[src/rtl/cic_bitstream_decimator_if.sv]
// cic_bitstream_decimator_if: sigma-delta bit input and decimated sample output bundle
interface cic_bitstream_decimator_if #(parameter int OUT_W = 13);
    logic             bit_in;
    logic             bit_en;
    logic [OUT_W-1:0] sample_out;
    logic             sample_strobe;
    modport master (output bit_in, bit_en, input sample_out, sample_strobe);
    modport slave  (input bit_in, bit_en, output sample_out, sample_strobe);
endinterface

[src/rtl/cic_bitstream_decimator.sv]
// cic_bitstream_decimator: 3-stage CIC decimator turning a 1-bit sigma-delta stream into signed samples (CIC_TESTRAMP_EN: ramp output)
module cic_bitstream_decimator #(
    parameter int DECIM_LOG2 = 5,
    parameter int OUT_W      = 13
) (
    input logic clk,
    input logic rst,
    cic_bitstream_decimator_if.slave bus
);
    localparam int ACC_W = 3*DECIM_LOG2+2;
    localparam int SHIFT = 3*DECIM_LOG2+1-OUT_W;
    localparam logic signed [ACC_W-1:0] S_MAX = ACC_W'((1 << (OUT_W-1)) - 1);
    localparam logic signed [ACC_W-1:0] S_MIN = ~S_MAX;
    typedef enum logic [2:0] {IDLE, C1, C2, C3, OUT} state_t;
    state_t state;
    logic signed [ACC_W-1:0] i1, i2, i3, c0, c1, c2, c3, d0, d1, d2, x, sh;
    logic [DECIM_LOG2-1:0] dec_cnt;
    logic tick;
    logic [OUT_W-1:0] sat;
`ifdef CIC_TESTRAMP_EN
    logic [OUT_W-1:0] ramp;
`endif
    always_comb begin
        x    = bus.bit_in ? ACC_W'(1) : '1;
        tick = bus.bit_en && dec_cnt == '1;
        sh   = c3 >>> SHIFT;
        sat  = sh > S_MAX ? S_MAX[OUT_W-1:0] : sh < S_MIN ? S_MIN[OUT_W-1:0] : sh[OUT_W-1:0];
    end
    always_ff @(posedge clk or posedge rst)
        if (rst) begin
            state             <= IDLE;
            i1                <= '0;
            i2                <= '0;
            i3                <= '0;
            c0                <= '0;
            c1                <= '0;
            c2                <= '0;
            c3                <= '0;
            d0                <= '0;
            d1                <= '0;
            d2                <= '0;
            dec_cnt           <= '0;
            bus.sample_out    <= '0;
            bus.sample_strobe <= 1'b0;
`ifdef CIC_TESTRAMP_EN
            ramp              <= '0;
`endif
        end else begin
            bus.sample_strobe <= 1'b0;
            if (bus.bit_en) begin
                i1      <= i1 + x;
                i2      <= i2 + i1;
                i3      <= i3 + i2;
                dec_cnt <= dec_cnt + 1'b1;
            end
            // a tick outside IDLE is impossible for R >= 32 and is ignored
            case (state)
                IDLE: if (tick) begin
                    c0    <= i3;
                    state <= C1;
                end
                C1: begin
                    c1    <= c0 - d0;
                    d0    <= c0;
                    state <= C2;
                end
                C2: begin
                    c2    <= c1 - d1;
                    d1    <= c1;
                    state <= C3;
                end
                C3: begin
                    c3    <= c2 - d2;
                    d2    <= c2;
                    state <= OUT;
                end
                OUT: begin
`ifdef CIC_TESTRAMP_EN
                    bus.sample_out <= ramp;
                    ramp           <= ramp + 1'b1;
`else
                    bus.sample_out <= sat;
`endif
                    bus.sample_strobe <= 1'b1;
                    state             <= IDLE;
                end
                default: state <= IDLE;
            endcase
        end
endmodule

[src/flat_wrapper.sv]
// flat-port wrapper written by rule: the top's interface ports become plain ports
module cic_bitstream_decimator_flat 
#(
    parameter int DECIM_LOG2 = 5,
    parameter int OUT_W      = 13
)
  (clk, rst, bus_bit_in, bus_bit_en, bus_sample_out, bus_sample_strobe);
  cic_bitstream_decimator_if #(.OUT_W(OUT_W)) bus_i ();
  input logic clk;
  input logic rst;
  input wire logic [$bits(bus_i.bit_in)-1:0] bus_bit_in;
  input wire logic [$bits(bus_i.bit_en)-1:0] bus_bit_en;
  output wire logic [$bits(bus_i.sample_out)-1:0] bus_sample_out;
  output wire logic [$bits(bus_i.sample_strobe)-1:0] bus_sample_strobe;
  assign bus_i.bit_in = bus_bit_in;
  assign bus_i.bit_en = bus_bit_en;
  assign bus_sample_out = bus_i.sample_out;
  assign bus_sample_strobe = bus_i.sample_strobe;
  cic_bitstream_decimator #(.DECIM_LOG2(DECIM_LOG2), .OUT_W(OUT_W)) u_core (.clk(clk), .rst(rst), .bus(bus_i));
endmodule
[config.mk]
export PLATFORM = ihp-sg13g2
export DESIGN_NAME = cic_bitstream_decimator_flat
export DESIGN_NICKNAME = d
export VERILOG_FILES = /design/src/rtl/cic_bitstream_decimator_if.sv /design/src/rtl/cic_bitstream_decimator.sv /design/src/flat_wrapper.sv
export SDC_FILE = /design/constraint.sdc
export NUM_CORES = 1
export LEC_CHECK = 0
export BUFFER_PORTS_ARGS = -buffer_cell sg13g2_buf_2
export CELL_PAD_IN_SITES_DETAIL_PLACEMENT = 1
export CELL_PAD_IN_SITES_GLOBAL_PLACEMENT = 2
export CORE_MARGIN = 24
export CORE_UTILIZATION = 39
export CTS_CLUSTER_DIAMETER = 120
export DETAILED_ROUTE_END_ITERATION = 16
export PLACE_DENSITY = 0.79
export SKIP_LAST_GASP = 1
export SYNTH_ARGS = -nofsm -noshare
export SYNTH_HDL_FRONTEND = slang
export SYNTH_SLANG_ARGS = --single-unit
[constraint.sdc]
create_clock -name clk -period 4.25 [get_ports clk]
set_input_delay 0.85 -clock clk [delete_from_list [all_inputs] [get_ports clk]]
set_output_delay 0.85 -clock clk [all_outputs]
set_load 0.05 [all_outputs]
==> impl_metrics.tcl, run 1 <==
set metrics [dict create \
    status "complete, but fails checks" \
    failed_checks "fanout limit" \
    antenna_found_initial 0 \
    grt_pass1_wl_mm 48.6 \
    place_inst 1218 \
    clock_skew_ns 0.0186 \
    p_total_w 0.00887 \
    post-route-util 0.421 \
    endpoint_kind "register" \
    pin_count 18 \
    critPathKind "register to register" \
    cp.arrival_ns 2.51 \
    clockRootBuffer "buf_8" \
    clk_pin_slew_ns 0.03 \
    fin_crit_sh 0.531 \
    multi_input_area_sq_mm 0.00955 \
    drt_first_iter_violations 336 \
    powerDensity_mw_per_mm2 417 \
    synthCells 1205 \
    cap_violations 0 \
    synth_seq_cells 189 \
    wirelength_mm 28.3 \
    htree_levels 5 \
    dr_wl_metal3_mm 11.5 \
    worstPathRequired_ns 4.50 \
    finalSetupViolCount 0 \
    metal4_wirelength_um 199 \
    vias_per_cell 6.16 \
    post-route-min-period_ns 2.26 \
    drt-pass1-iter-count 4 \
    start_kind "register" \
    post-route-cell-area_sq_mm 0.0213 \
    path_cells "or2_1 -> a221oi_1 -> nor4_1 -> nor4_1 -> nor3_2 -> a221oi_1 -> nor4_2 -> a221oi_1 -> o21ai_1 -> xor2_1 -> nand2_2 -> xnor2_1" \
    cp.buffers_inverters 0 \
    netlist_area_sq_mm 0.0200 \
    ys.warnings.count 1 \
    grt_pass1_vias 8208 \
    worst_pin_slew_ns 0.481 \
    seq_area_frac_synth 0.462 \
    vias 7825 \
    p_leak_nw 1840 \
    drv_slew 0 \
    grt_usage 0.0505 \
    post-cts-setup-buffers 0 \
    clk_latency_ns 0.38 \
    hpwl_mm 21.6 \
    ctsResizeCount 0 \
    critPathSlowestCell "nor4_1" \
    path_delay_family "simple AND/OR/NAND/NOR gates" \
    die_area_sq_mm 0.0754 \
    synth_area_leaders "dfrbpq_1 (46%), xnor2_1 (8.9%), o21ai_1 (6.0%)" \
    dpl_cell_area_sq_mm 0.0197 \
    grt-ovfl-total 0 \
    drive_gt1_frac 0.0669 \
    routabilityCongestion 0.475 \
    port_buffers 17 \
    synth_top_area_cell "dfrbpq_1" \
    nNetsFinal 1273 \
    drc 0 \
    cp_common_cell "a221oi_1" \
    syn_nets 1209 \
    core_sq_mm 0.0505 \
    antenna_cells 0 \
    wl_metal2_mm 16.6 \
    die_y_um 275 \
    regArea_sq_mm 0.00926 \
    area_growth_pct 6.15 \
    tap-cell-count 0 \
    hp-class "register to register" \
    peakVddDrop_mv 13.2 \
    fmax_mhz 443 \
    hold_viol 0 \
    mostFrequentLayoutCells "dfrbpq_1 (189), nand2_1 (160), o21ai_1 (133), xnor2_1 (123), buf_1 (79)" \
    tns_ns 0 \
    drv_fanout 1 \
    synth_top_area_frac 0.462 \
    yosys_most_used_dff "dfrbpq_1" \
    start_util 0.396 \
    cts_tree "done" \
    grt_max_degree 17 \
    nFillCells 3448 \
    cts_hold_buf 0 \
    relSlewSlack 0.808 \
    clock-sinks 189 \
    crit_fanout 8 \
    cts_made_buffers 49 \
    clk_path_buf_depth 3 \
    yosysUniqueCellTypes 38 \
    rsz0062_at_grt "false" \
    final_cells 1270 \
    rows 59 \
    ant_nets 0 \
    critical_path.max_stage_delay_ns 0.36 \
    die_w_um 275 \
    wire_per_inst_um 22.3 \
    layout_commonest_cell "dfrbpq_1" \
    syn_avg_cell_area_sq_um 16.6 \
]
## state kept, by name, indices dropped and copies added, names as in the netlist
register	flops
u_core.d2	17
u_core.i2	17
u_core.c2	17
u_core.bus.sample_out	13
u_core.i3	17
u_core.d0	17
u_core.c1	17
u_core.dec_cnt	5
u_core.state	3
u_core.d1	17
u_core.c3	14
u_core.i1	17
u_core.c0	17
u_core.bus.sample_strobe	1
## metal layers
metal / vias to the layer above / global-route usage / share of wire
Metal5: - / 0 / 0
Metal4: 0 / 0 / 0.0070
Metal3: 43 / 0.0759 / 0.41
Metal2: 3480 / 0.132 / 0.59
Metal1: 4302 / - / -
## cells by family after synthesis
logic type	after synthesis	share of synthesized area
xor+xnor	163	0.118
flops	189	0.462
buf+inv	118	0.0604
mux	61	0.0553
compound gates	219	0.108
simple gates	455	0.195
## synthesized netlist by cell type, types with 18 or more instances
cell type,n
nand2b_1,54
nor3_1,18
a221oi_1,20
xnor2_1,123
nand2_1,160
mux2_1,61
dfrbpq_1,189
xor2_1,40
o21ai_1,133
a21oi_1,39
and2_1,22
inv_1,35
buf_1,57
nand3_1,27
nor2b_1,45
nor2_1,64
## metrics by stage
stage / hold slack (ns) / setup slack, ns
3_3_place_gp: 0.266 / 1.89
4_1_cts: 0.283 / 1.98
3_5_place_dp: 0.274 / 1.84
2_1_floorplan: 0.255 / 1.56
6_report: 0.279 / 1.99
5_1_grt: 0.291 / 1.78
## cell type report
| cell class | count | share of cell area |
|---|---|---|
| Timing Repair Buffer | 96 | 0.0342 |
| Multi-Input combinational cell | 898 | 0.450 |
| Clock inverter | 3 | 0.000768 |
| Sequential cell | 189 | 0.436 |
| Clock buffer | 49 | 0.0708 |
| Inverter | 35 | 0.00905 |
## power by group
group | switching, W | internal [W] | total (W)
clock | 0.000540 | 0.00112 | 0.00166
sequential | 0.000486 | 0.00347 | 0.00396
combinational | 0.00167 | 0.00158 | 0.00325
## worst reg2reg max path: stages (launching register included)
cell	delay, ns
dfrbpq_1	0.24
or2_1	0.16
a221oi_1	0.24
nor4_1	0.12
nor4_1	0.36
nor3_2	0.15
a221oi_1	0.20
nor4_2	0.10
a221oi_1	0.18
o21ai_1	0.12
xor2_1	0.11
nand2_2	0.07
xnor2_1	0.09
## final timing paths
| path | startpoint | end | slack, ns | cells after the start |
|---|---|---|---|---|
| max | u_core.i1[1] | u_core.i2[16] | 1.99 | 12 |
| min | u_core.dec_cnt[2] | u_core.dec_cnt[2] | 0.28 | 1 |
| max reg2reg | u_core.i1[1] | u_core.i2[16] | 1.99 | 12 |
| min reg2reg | u_core.dec_cnt[2] | u_core.dec_cnt[2] | 0.28 | 1 |
| max in group asynchronous | rst | u_core.i1[3] | 2.59 | 6 |
| min in group asynchronous | rst | u_core.c3[16] | 0.76 | 2 |
(Power assumes the default switching activity.)
==> run 2, diff against run 1 <==
--- a/config.mk
+++ b/config.mk
@@ -9,10 +9,10 @@
 export CELL_PAD_IN_SITES_DETAIL_PLACEMENT = 1
 export CELL_PAD_IN_SITES_GLOBAL_PLACEMENT = 2
 export CORE_MARGIN = 24
-export CORE_UTILIZATION = 39
+export CORE_UTILIZATION = 43
 export CTS_CLUSTER_DIAMETER = 120
 export DETAILED_ROUTE_END_ITERATION = 16
-export PLACE_DENSITY = 0.79
+export PLACE_DENSITY = 0.82
 export SKIP_LAST_GASP = 1
 export SYNTH_ARGS = -nofsm -noshare
 export SYNTH_HDL_FRONTEND = slang
==> constraint.sdc (replaced) <==
create_clock -name clk -period 2.2 [get_ports clk]
set_input_delay 0.44 -clock clk [delete_from_list [all_inputs] [get_ports clk]]
set_output_delay 0.44 -clock clk [all_outputs]
set_load 0.05 [all_outputs]
==> impl_metrics.tcl, run 2 (same netlist as run 1, synthesis figures left out) <==
set metrics [dict create \
    power.share.combinational 0.381 \
    clock_skew_ns 0.00648 \
    area_growth_pct 8.18 \
    power_switching_w 0.00539 \
    critPathSlowestCell "dfrbpq_1" \
    antenna_cells 0 \
    core_sq_mm 0.0456 \
    powerDensity_mw_per_mm2 810 \
    worst_pin_slew_ns 0.368 \
    endpoint_kind "register" \
    cap_violations 0 \
    cp.arrival_ns 2.31 \
    die_area_sq_mm 0.0696 \
    sequentialPowerShare 0.435 \
    clk_latency_ns 0.37 \
    die_w_um 264 \
    p_sw_frac 0.307 \
    cts_hold_buf 0 \
    tns_ns 0 \
    nNetsFinal 1312 \
    grt_pass1_wl_mm 49.9 \
    antenna_found_initial 0 \
    clk_pin_slew_ns 0.03 \
    fin_crit_sh 0.940 \
    p_clk_frac 0.184 \
    start_kind "register" \
    wire_per_inst_um 23.0 \
    worstPathRequired_ns 2.44 \
    dp_slack_ns 0.0156 \
    grt_max_degree 17 \
    peakVddDrop_mv 12.1 \
    fmax_mhz 484 \
    vias 7885 \
    status "complete, but fails checks" \
    drc 0 \
    grt_pass1_vias 8245 \
    critPathKind "register to register" \
    place_inst 1232 \
    cp_common_cell "o21ai_1" \
    drv_fanout 1 \
    path_cells "nand2b_1 -> a221oi_1 -> o21ai_1 -> a21o_1 -> a221oi_1 -> buf_2 -> o21ai_1 -> nand4_1 -> buf_2 -> buf_1 -> buf_1 -> nand3_1 -> o21ai_1 -> xnor2_1 -> o21ai_1" \
    vias_per_cell 6.02 \
    clockRootBuffer "buf_8" \
    routabilityCongestion 0.478 \
    port_buffers 17 \
    p_total_w 0.0175 \
    die_y_um 264 \
    failed_checks "fanout limit" \
    grt-ovfl-total 0 \
    wirelength_mm 30.1 \
    cp.buffers_inverters 4 \
    hold_viol 0 \
    ant_nets 0 \
    hp-class "register to register" \
    cts_made_buffers 49 \
    final_cells 1309 \
    post-route-min-period_ns 2.07 \
    grt_usage 0.0583 \
    internal_power_w 0.0122 \
    clk_path_buf_depth 3 \
    drive_gt1_frac 0.0863 \
    clock-sinks 189 \
    rows 56 \
    relSlewSlack 0.853 \
    nFillCells 3062 \
    hpwl_mm 22.6 \
    cts_tree "done" \
    crit_fanout 5 \
    drt-pass1-iter-count 4 \
    worst_slack_ns 0.132 \
    drv_slew 0 \
    path_delay_family "compound AO/OA/AOI/OAI gates" \
    htree_levels 5 \
    drt_first_iter_violations 374 \
    rsz0062_at_grt "true" \
    finalSetupViolCount 0 \
    mostFrequentLayoutCells "dfrbpq_1 (186), nand2_1 (160), o21ai_1 (133), xnor2_1 (123), buf_1 (103)" \
    layout_commonest_cell "dfrbpq_1" \
    start_util 0.439 \
    pin_count 18 \
    critical_path.max_stage_delay_ns 0.23 \
    p_leak_nw 1510 \
    tap-cell-count 0 \
]
-- run 2: changes by cell type in the layout (fill, tap and decap cells not counted), sizes merged --
cell  previous run  this run
buf            145       184
-- run 2: final cells by class --
class / instances / area, sq um / share of cell area
Clock buffer: 49 / 1500 / 0.0694
Clock inverter: 3 / 16.3 / 0.000754
Inverter: 35 / 196 / 0.00905
Multi-Input combinational cell: 898 / 9640 / 0.445
Sequential cell: 189 / 9260 / 0.428
Timing Repair Buffer: 135 / 1040 / 0.0479
-- run 2: worst paths after layout --
kind / start / to / slack, ns / depth (start not counted)
worst max-delay path: u_core.c0[1] / u_core.c1[13] / 0.13 / 15
min in group asynchronous: rst / u_core.c1[15] / 0.43 / 3
max in group asynchronous: rst / u_core.bus.sample_out[9] / 1.26 / 5
worst min-delay path: u_core.dec_cnt[0] / u_core.dec_cnt[0] / 0.28 / 1
worst min register to register: u_core.dec_cnt[0] / u_core.dec_cnt[0] / 0.28 / 1
worst max register to register: u_core.c0[1] / u_core.c1[13] / 0.13 / 15
-- run 2: per-stage QoR --
step	util	hold WS, ns	instance area (sq um)
floorplan	-	0.255	20000
global placement	0.435	0.267	19800
detailed placement	0.435	0.272	19800
CTS	0.469	0.279	21400
global route	0.475	0.294	21700
finish	0.475	0.276	21700
-- run 2: metal layers --
metal	track usage	vias to the layer above	routed length (um)	share of wire
Metal1	-	4389	-	-
Metal2	0.159	3446	18600	0.62
Metal3	0.0820	50	11100	0.37
Metal4	0	0	342	0.011
Metal5	0	-	0	0
-- run 2: power groups by stage --
stage               Combinational (W)  Sequential, W  Clock, W
floorplan                     0.00590        0.00738         0
global placement              0.00622        0.00763         0
detailed placement            0.00639        0.00770         0
CTS                           0.00646        0.00766   0.00329
global route                  0.00748        0.00782   0.00345
finish                        0.00669        0.00764   0.00322
-- run 2: what timing repair did --
action | in CTS | in global routing
resized for setup | 4 | 11
endpoints found under the hold margin | 0 | 0
setup buffers | 0 | 25
endpoints found under the setup margin | 1 | 11
pin swaps | 0 | 33
==> run 3, diff against run 2 <==
--- a/config.mk
+++ b/config.mk
@@ -5,15 +5,17 @@
 export SDC_FILE = /design/constraint.sdc
 export NUM_CORES = 1
 export LEC_CHECK = 0
+export ABC_AREA = 1
 export BUFFER_PORTS_ARGS = -buffer_cell sg13g2_buf_2
 export CELL_PAD_IN_SITES_DETAIL_PLACEMENT = 1
 export CELL_PAD_IN_SITES_GLOBAL_PLACEMENT = 2
 export CORE_MARGIN = 24
-export CORE_UTILIZATION = 43
+export CORE_UTILIZATION = 41
 export CTS_CLUSTER_DIAMETER = 120
 export DETAILED_ROUTE_END_ITERATION = 16
-export PLACE_DENSITY = 0.82
+export PLACE_DENSITY = 0.83
 export SKIP_LAST_GASP = 1
+export SLEW_MARGIN = 10
 export SYNTH_ARGS = -nofsm -noshare
 export SYNTH_HDL_FRONTEND = slang
 export SYNTH_SLANG_ARGS = --single-unit
==> impl_metrics.tcl, run 3 <==
set metrics [dict create \
    drt-pass1-iter-count 4 \
    critPathSlowestCell "dfrbpq_1" \
    synth_area_leaders "dfrbpq_1 (47%), nand2_1 (9.6%), a21oi_1 (6.3%)" \
    nNetsFinal 1489 \
    grt_max_degree 17 \
    p_clk_frac 0.187 \
    antenna_cells 0 \
    nFillCells 3293 \
    power_switching_w 0.00544 \
    drt_first_iter_violations 317 \
    p_sw_frac 0.316 \
    hp-class "register to register" \
    ctsResizeCount 0 \
    die_area_sq_mm 0.0708 \
    path_delay_family "simple AND/OR/NAND/NOR gates" \
    clock-sinks 189 \
    antenna_found_initial 0 \
    seq_area_frac_synth 0.475 \
    post-route-min-period_ns 1.96 \
    fin_crit_sh 0.890 \
    crit_fanout 4 \
    grt_pass1_vias 8978 \
    clockRootBuffer "buf_8" \
    drc 0 \
    vias_per_cell 5.70 \
    dpl_cell_area_sq_mm 0.0199 \
    peakVddDrop_mv 13.1 \
    clk_latency_ns 0.37 \
    tap-cell-count 0 \
    worst_pin_slew_ns 0.657 \
    clock_skew_ns 0.00737 \
    tns_ns 0 \
    synth_top_area_cell "dfrbpq_1" \
    critPathKind "register to register" \
    internal_power_w 0.0117 \
    die_y_um 266 \
    worstHoldStart "u_core.dec_cnt[0]" \
    layout_commonest_cell "nand2_1" \
    start_kind "register" \
    power.share.combinational 0.367 \
    port_buffers 17 \
    p_leak_nw 1570 \
    ant_nets 0 \
    cts_made_buffers 49 \
    hold_viol 0 \
    status "complete, but fails checks" \
    mostFrequentLayoutCells "nand2_1 (257), dfrbpq_1 (189), nor2_1 (158), inv_1 (144), a21oi_1 (136)" \
    yosysUniqueCellTypes 28 \
    rows 57 \
    finalSetupViolCount 0 \
    cap_violations 0 \
    grt_use_metal2 0.150 \
    routabilityCongestion 0.444 \
    pin_count 18 \
    synth_top_area_frac 0.475 \
    relSlewSlack 0.738 \
    vias 8467 \
    synthTopCellsByCount "nand2_1 (257), dfrbpq_1 (189), nor2_1 (158)" \
    clk_path_buf_depth 3 \
    die_w_um 266 \
    netlist_area_sq_mm 0.0195 \
    core_sq_mm 0.0470 \
    synthCells 1377 \
    worstPathRequired_ns 2.45 \
    cp.buffers_inverters 0 \
    yosys_most_used_dff "dfrbpq_1" \
    synth_seq_cells 189 \
    start_util 0.415 \
    failed_checks "fanout limit" \
    powerDensity_mw_per_mm2 801 \
    clk_pin_slew_ns 0.03 \
    path_cells "nand2_2 -> o21ai_1 -> nand2_2 -> nand2_2 -> nand3_1 -> nand2b_2 -> nand3_1 -> nand2b_2 -> nand3_1 -> nand2b_2 -> nand3_1 -> nand2b_2 -> nand3_1 -> nand2b_2 -> nand3_1 -> nand2b_2 -> nand2_2 -> nand2b_2 -> nand3_1 -> nand2_1" \
    drv_slew 0 \
    fmax_mhz 511 \
    endpoint_kind "register" \
    p_total_w 0.0172 \
    critical_path.max_stage_delay_ns 0.22 \
    ys.warnings.count 1 \
    wire_per_inst_um 20.0 \
    grt_usage 0.0576 \
    post-route-cell-area_sq_mm 0.0214 \
    drv_fanout 1 \
    hpwl_mm 22.8 \
    syn_nets 1381 \
    grt_pass1_wl_mm 51.2 \
    wirelength_mm 29.7 \
    use_metal4 0 \
    drive_gt1_frac 0.0808 \
    r2r-start "u_core.i2[0]" \
    grt-ovfl-total 0 \
    sequentialPowerShare 0.446 \
    area_growth_pct 9.97 \
    grt.busiest_layer "Metal2" \
    crit_start "u_core.i2[0]" \
    htree_levels 5 \
    syn_avg_cell_area_sq_um 14.2 \
    use_metal3 0.0868 \
    cts_tree "done" \
    yosysMostFrequentCell "nand2_1" \
    rsz0062_at_grt "true" \
    cp.arrival_ns 2.21 \
]
[run 3: changes by cell type after synthesis, sizes merged, moves of 20 or more]
cell / previous run / this run
a21oi: 40 / 137
a221oi: 20 / 0
and2: 23 / 1
buf: 83 / 59
inv: 35 / 145
mux2: 61 / 5
nand2: 161 / 283
nand2b: 54 / 81
nand3: 27 / 66
nor2: 64 / 160
nor2b: 46 / 17
o21ai: 133 / 103
xnor2: 123 / 67
[run 3: per-stage QoR]
step,instances,utilization,worst slack (ns),hold WS [ns]
floorplan,1377,-,0.299,0.256
global placement,1429,0.424,0.112,0.266
detailed placement,1429,0.424,0.0579,0.272
CTS,1481,0.456,0.219,0.279
global route,1486,0.457,-0.0410,0.287
finish,1486,0.457,0.242,0.276
[run 3: repair_timing]
action                                  CTS  global route
setup buffers                             0             5
hold buffers                              0             0
endpoints found under the setup margin    0             3
[run 3: path summary, 6_finish.rpt]
check,to,slack (ns),cells after the start
setup / recovery,u_core.i2[16],0.24,20
hold / removal,u_core.dec_cnt[0],0.28,1
setup reg to reg,u_core.i2[16],0.24,20
hold reg to reg,u_core.dec_cnt[0],0.28,1
max in group asynchronous,u_core.i1[2],1.26,5
min in group asynchronous,u_core.d2[15],0.43,3
[run 3: cell type report]
type / instances / area, sq um / share of cell area
Inverter: 145 / 800 / 0.0373
Clock buffer: 49 / 1500 / 0.0701
Clock inverter: 3 / 16.3 / 0.000761
Timing Repair Buffer: 116 / 924 / 0.0431
Multi-Input combinational cell: 984 / 8940 / 0.417
Sequential cell: 189 / 9260 / 0.432
[run 3: worst register-to-register path, stage by stage (launching register included)]
cell,delay (ns)
dfrbpq_1,0.22
nand2_2,0.08
o21ai_1,0.19
nand2_2,0.09
nand2_2,0.05
nand3_1,0.09
nand2b_2,0.05
nand3_1,0.11
nand2b_2,0.06
nand3_1,0.11
nand2b_2,0.06
nand3_1,0.11
nand2b_2,0.06
nand3_1,0.14
nand2b_2,0.07
nand3_1,0.14
nand2b_2,0.07
nand2_2,0.05
nand2b_2,0.03
nand3_1,0.06
nand2_1,0.04
[run 3: cell families (layout without fill, tap and decap cells)]
| logic type | after synthesis | in the layout | synth area share |
|---|---|---|---|
| buffers and inverters | 204 | 313 | 0.0666 |
| AND/OR/NAND/NOR | 620 | 620 | 0.257 |
| AO/OA/AOI/OAI | 258 | 258 | 0.122 |
| multiplexers | 5 | 5 | 0.00465 |
| flip-flops | 189 | 189 | 0.475 |
| XOR/XNOR | 101 | 101 | 0.0752 |
[run 3: metal layers]
metal   part of all wire  routed length (um)
Metal2              0.59               17500
Metal3              0.40               12000
Metal4            0.0054                 159
Metal5                 0                   0
[run 3: power by group through the flow]
stage / Clock, W / Sequential (W) / Combinational, W
2_1_floorplan: 0 / 0.00755 / 0.00519
3_3_place_gp: 0 / 0.00768 / 0.00614
3_5_place_dp: 0 / 0.00772 / 0.00631
4_1_cts: 0.00329 / 0.00769 / 0.00636
5_1_grt: 0.00344 / 0.00784 / 0.00724
6_report: 0.00322 / 0.00766 / 0.00630
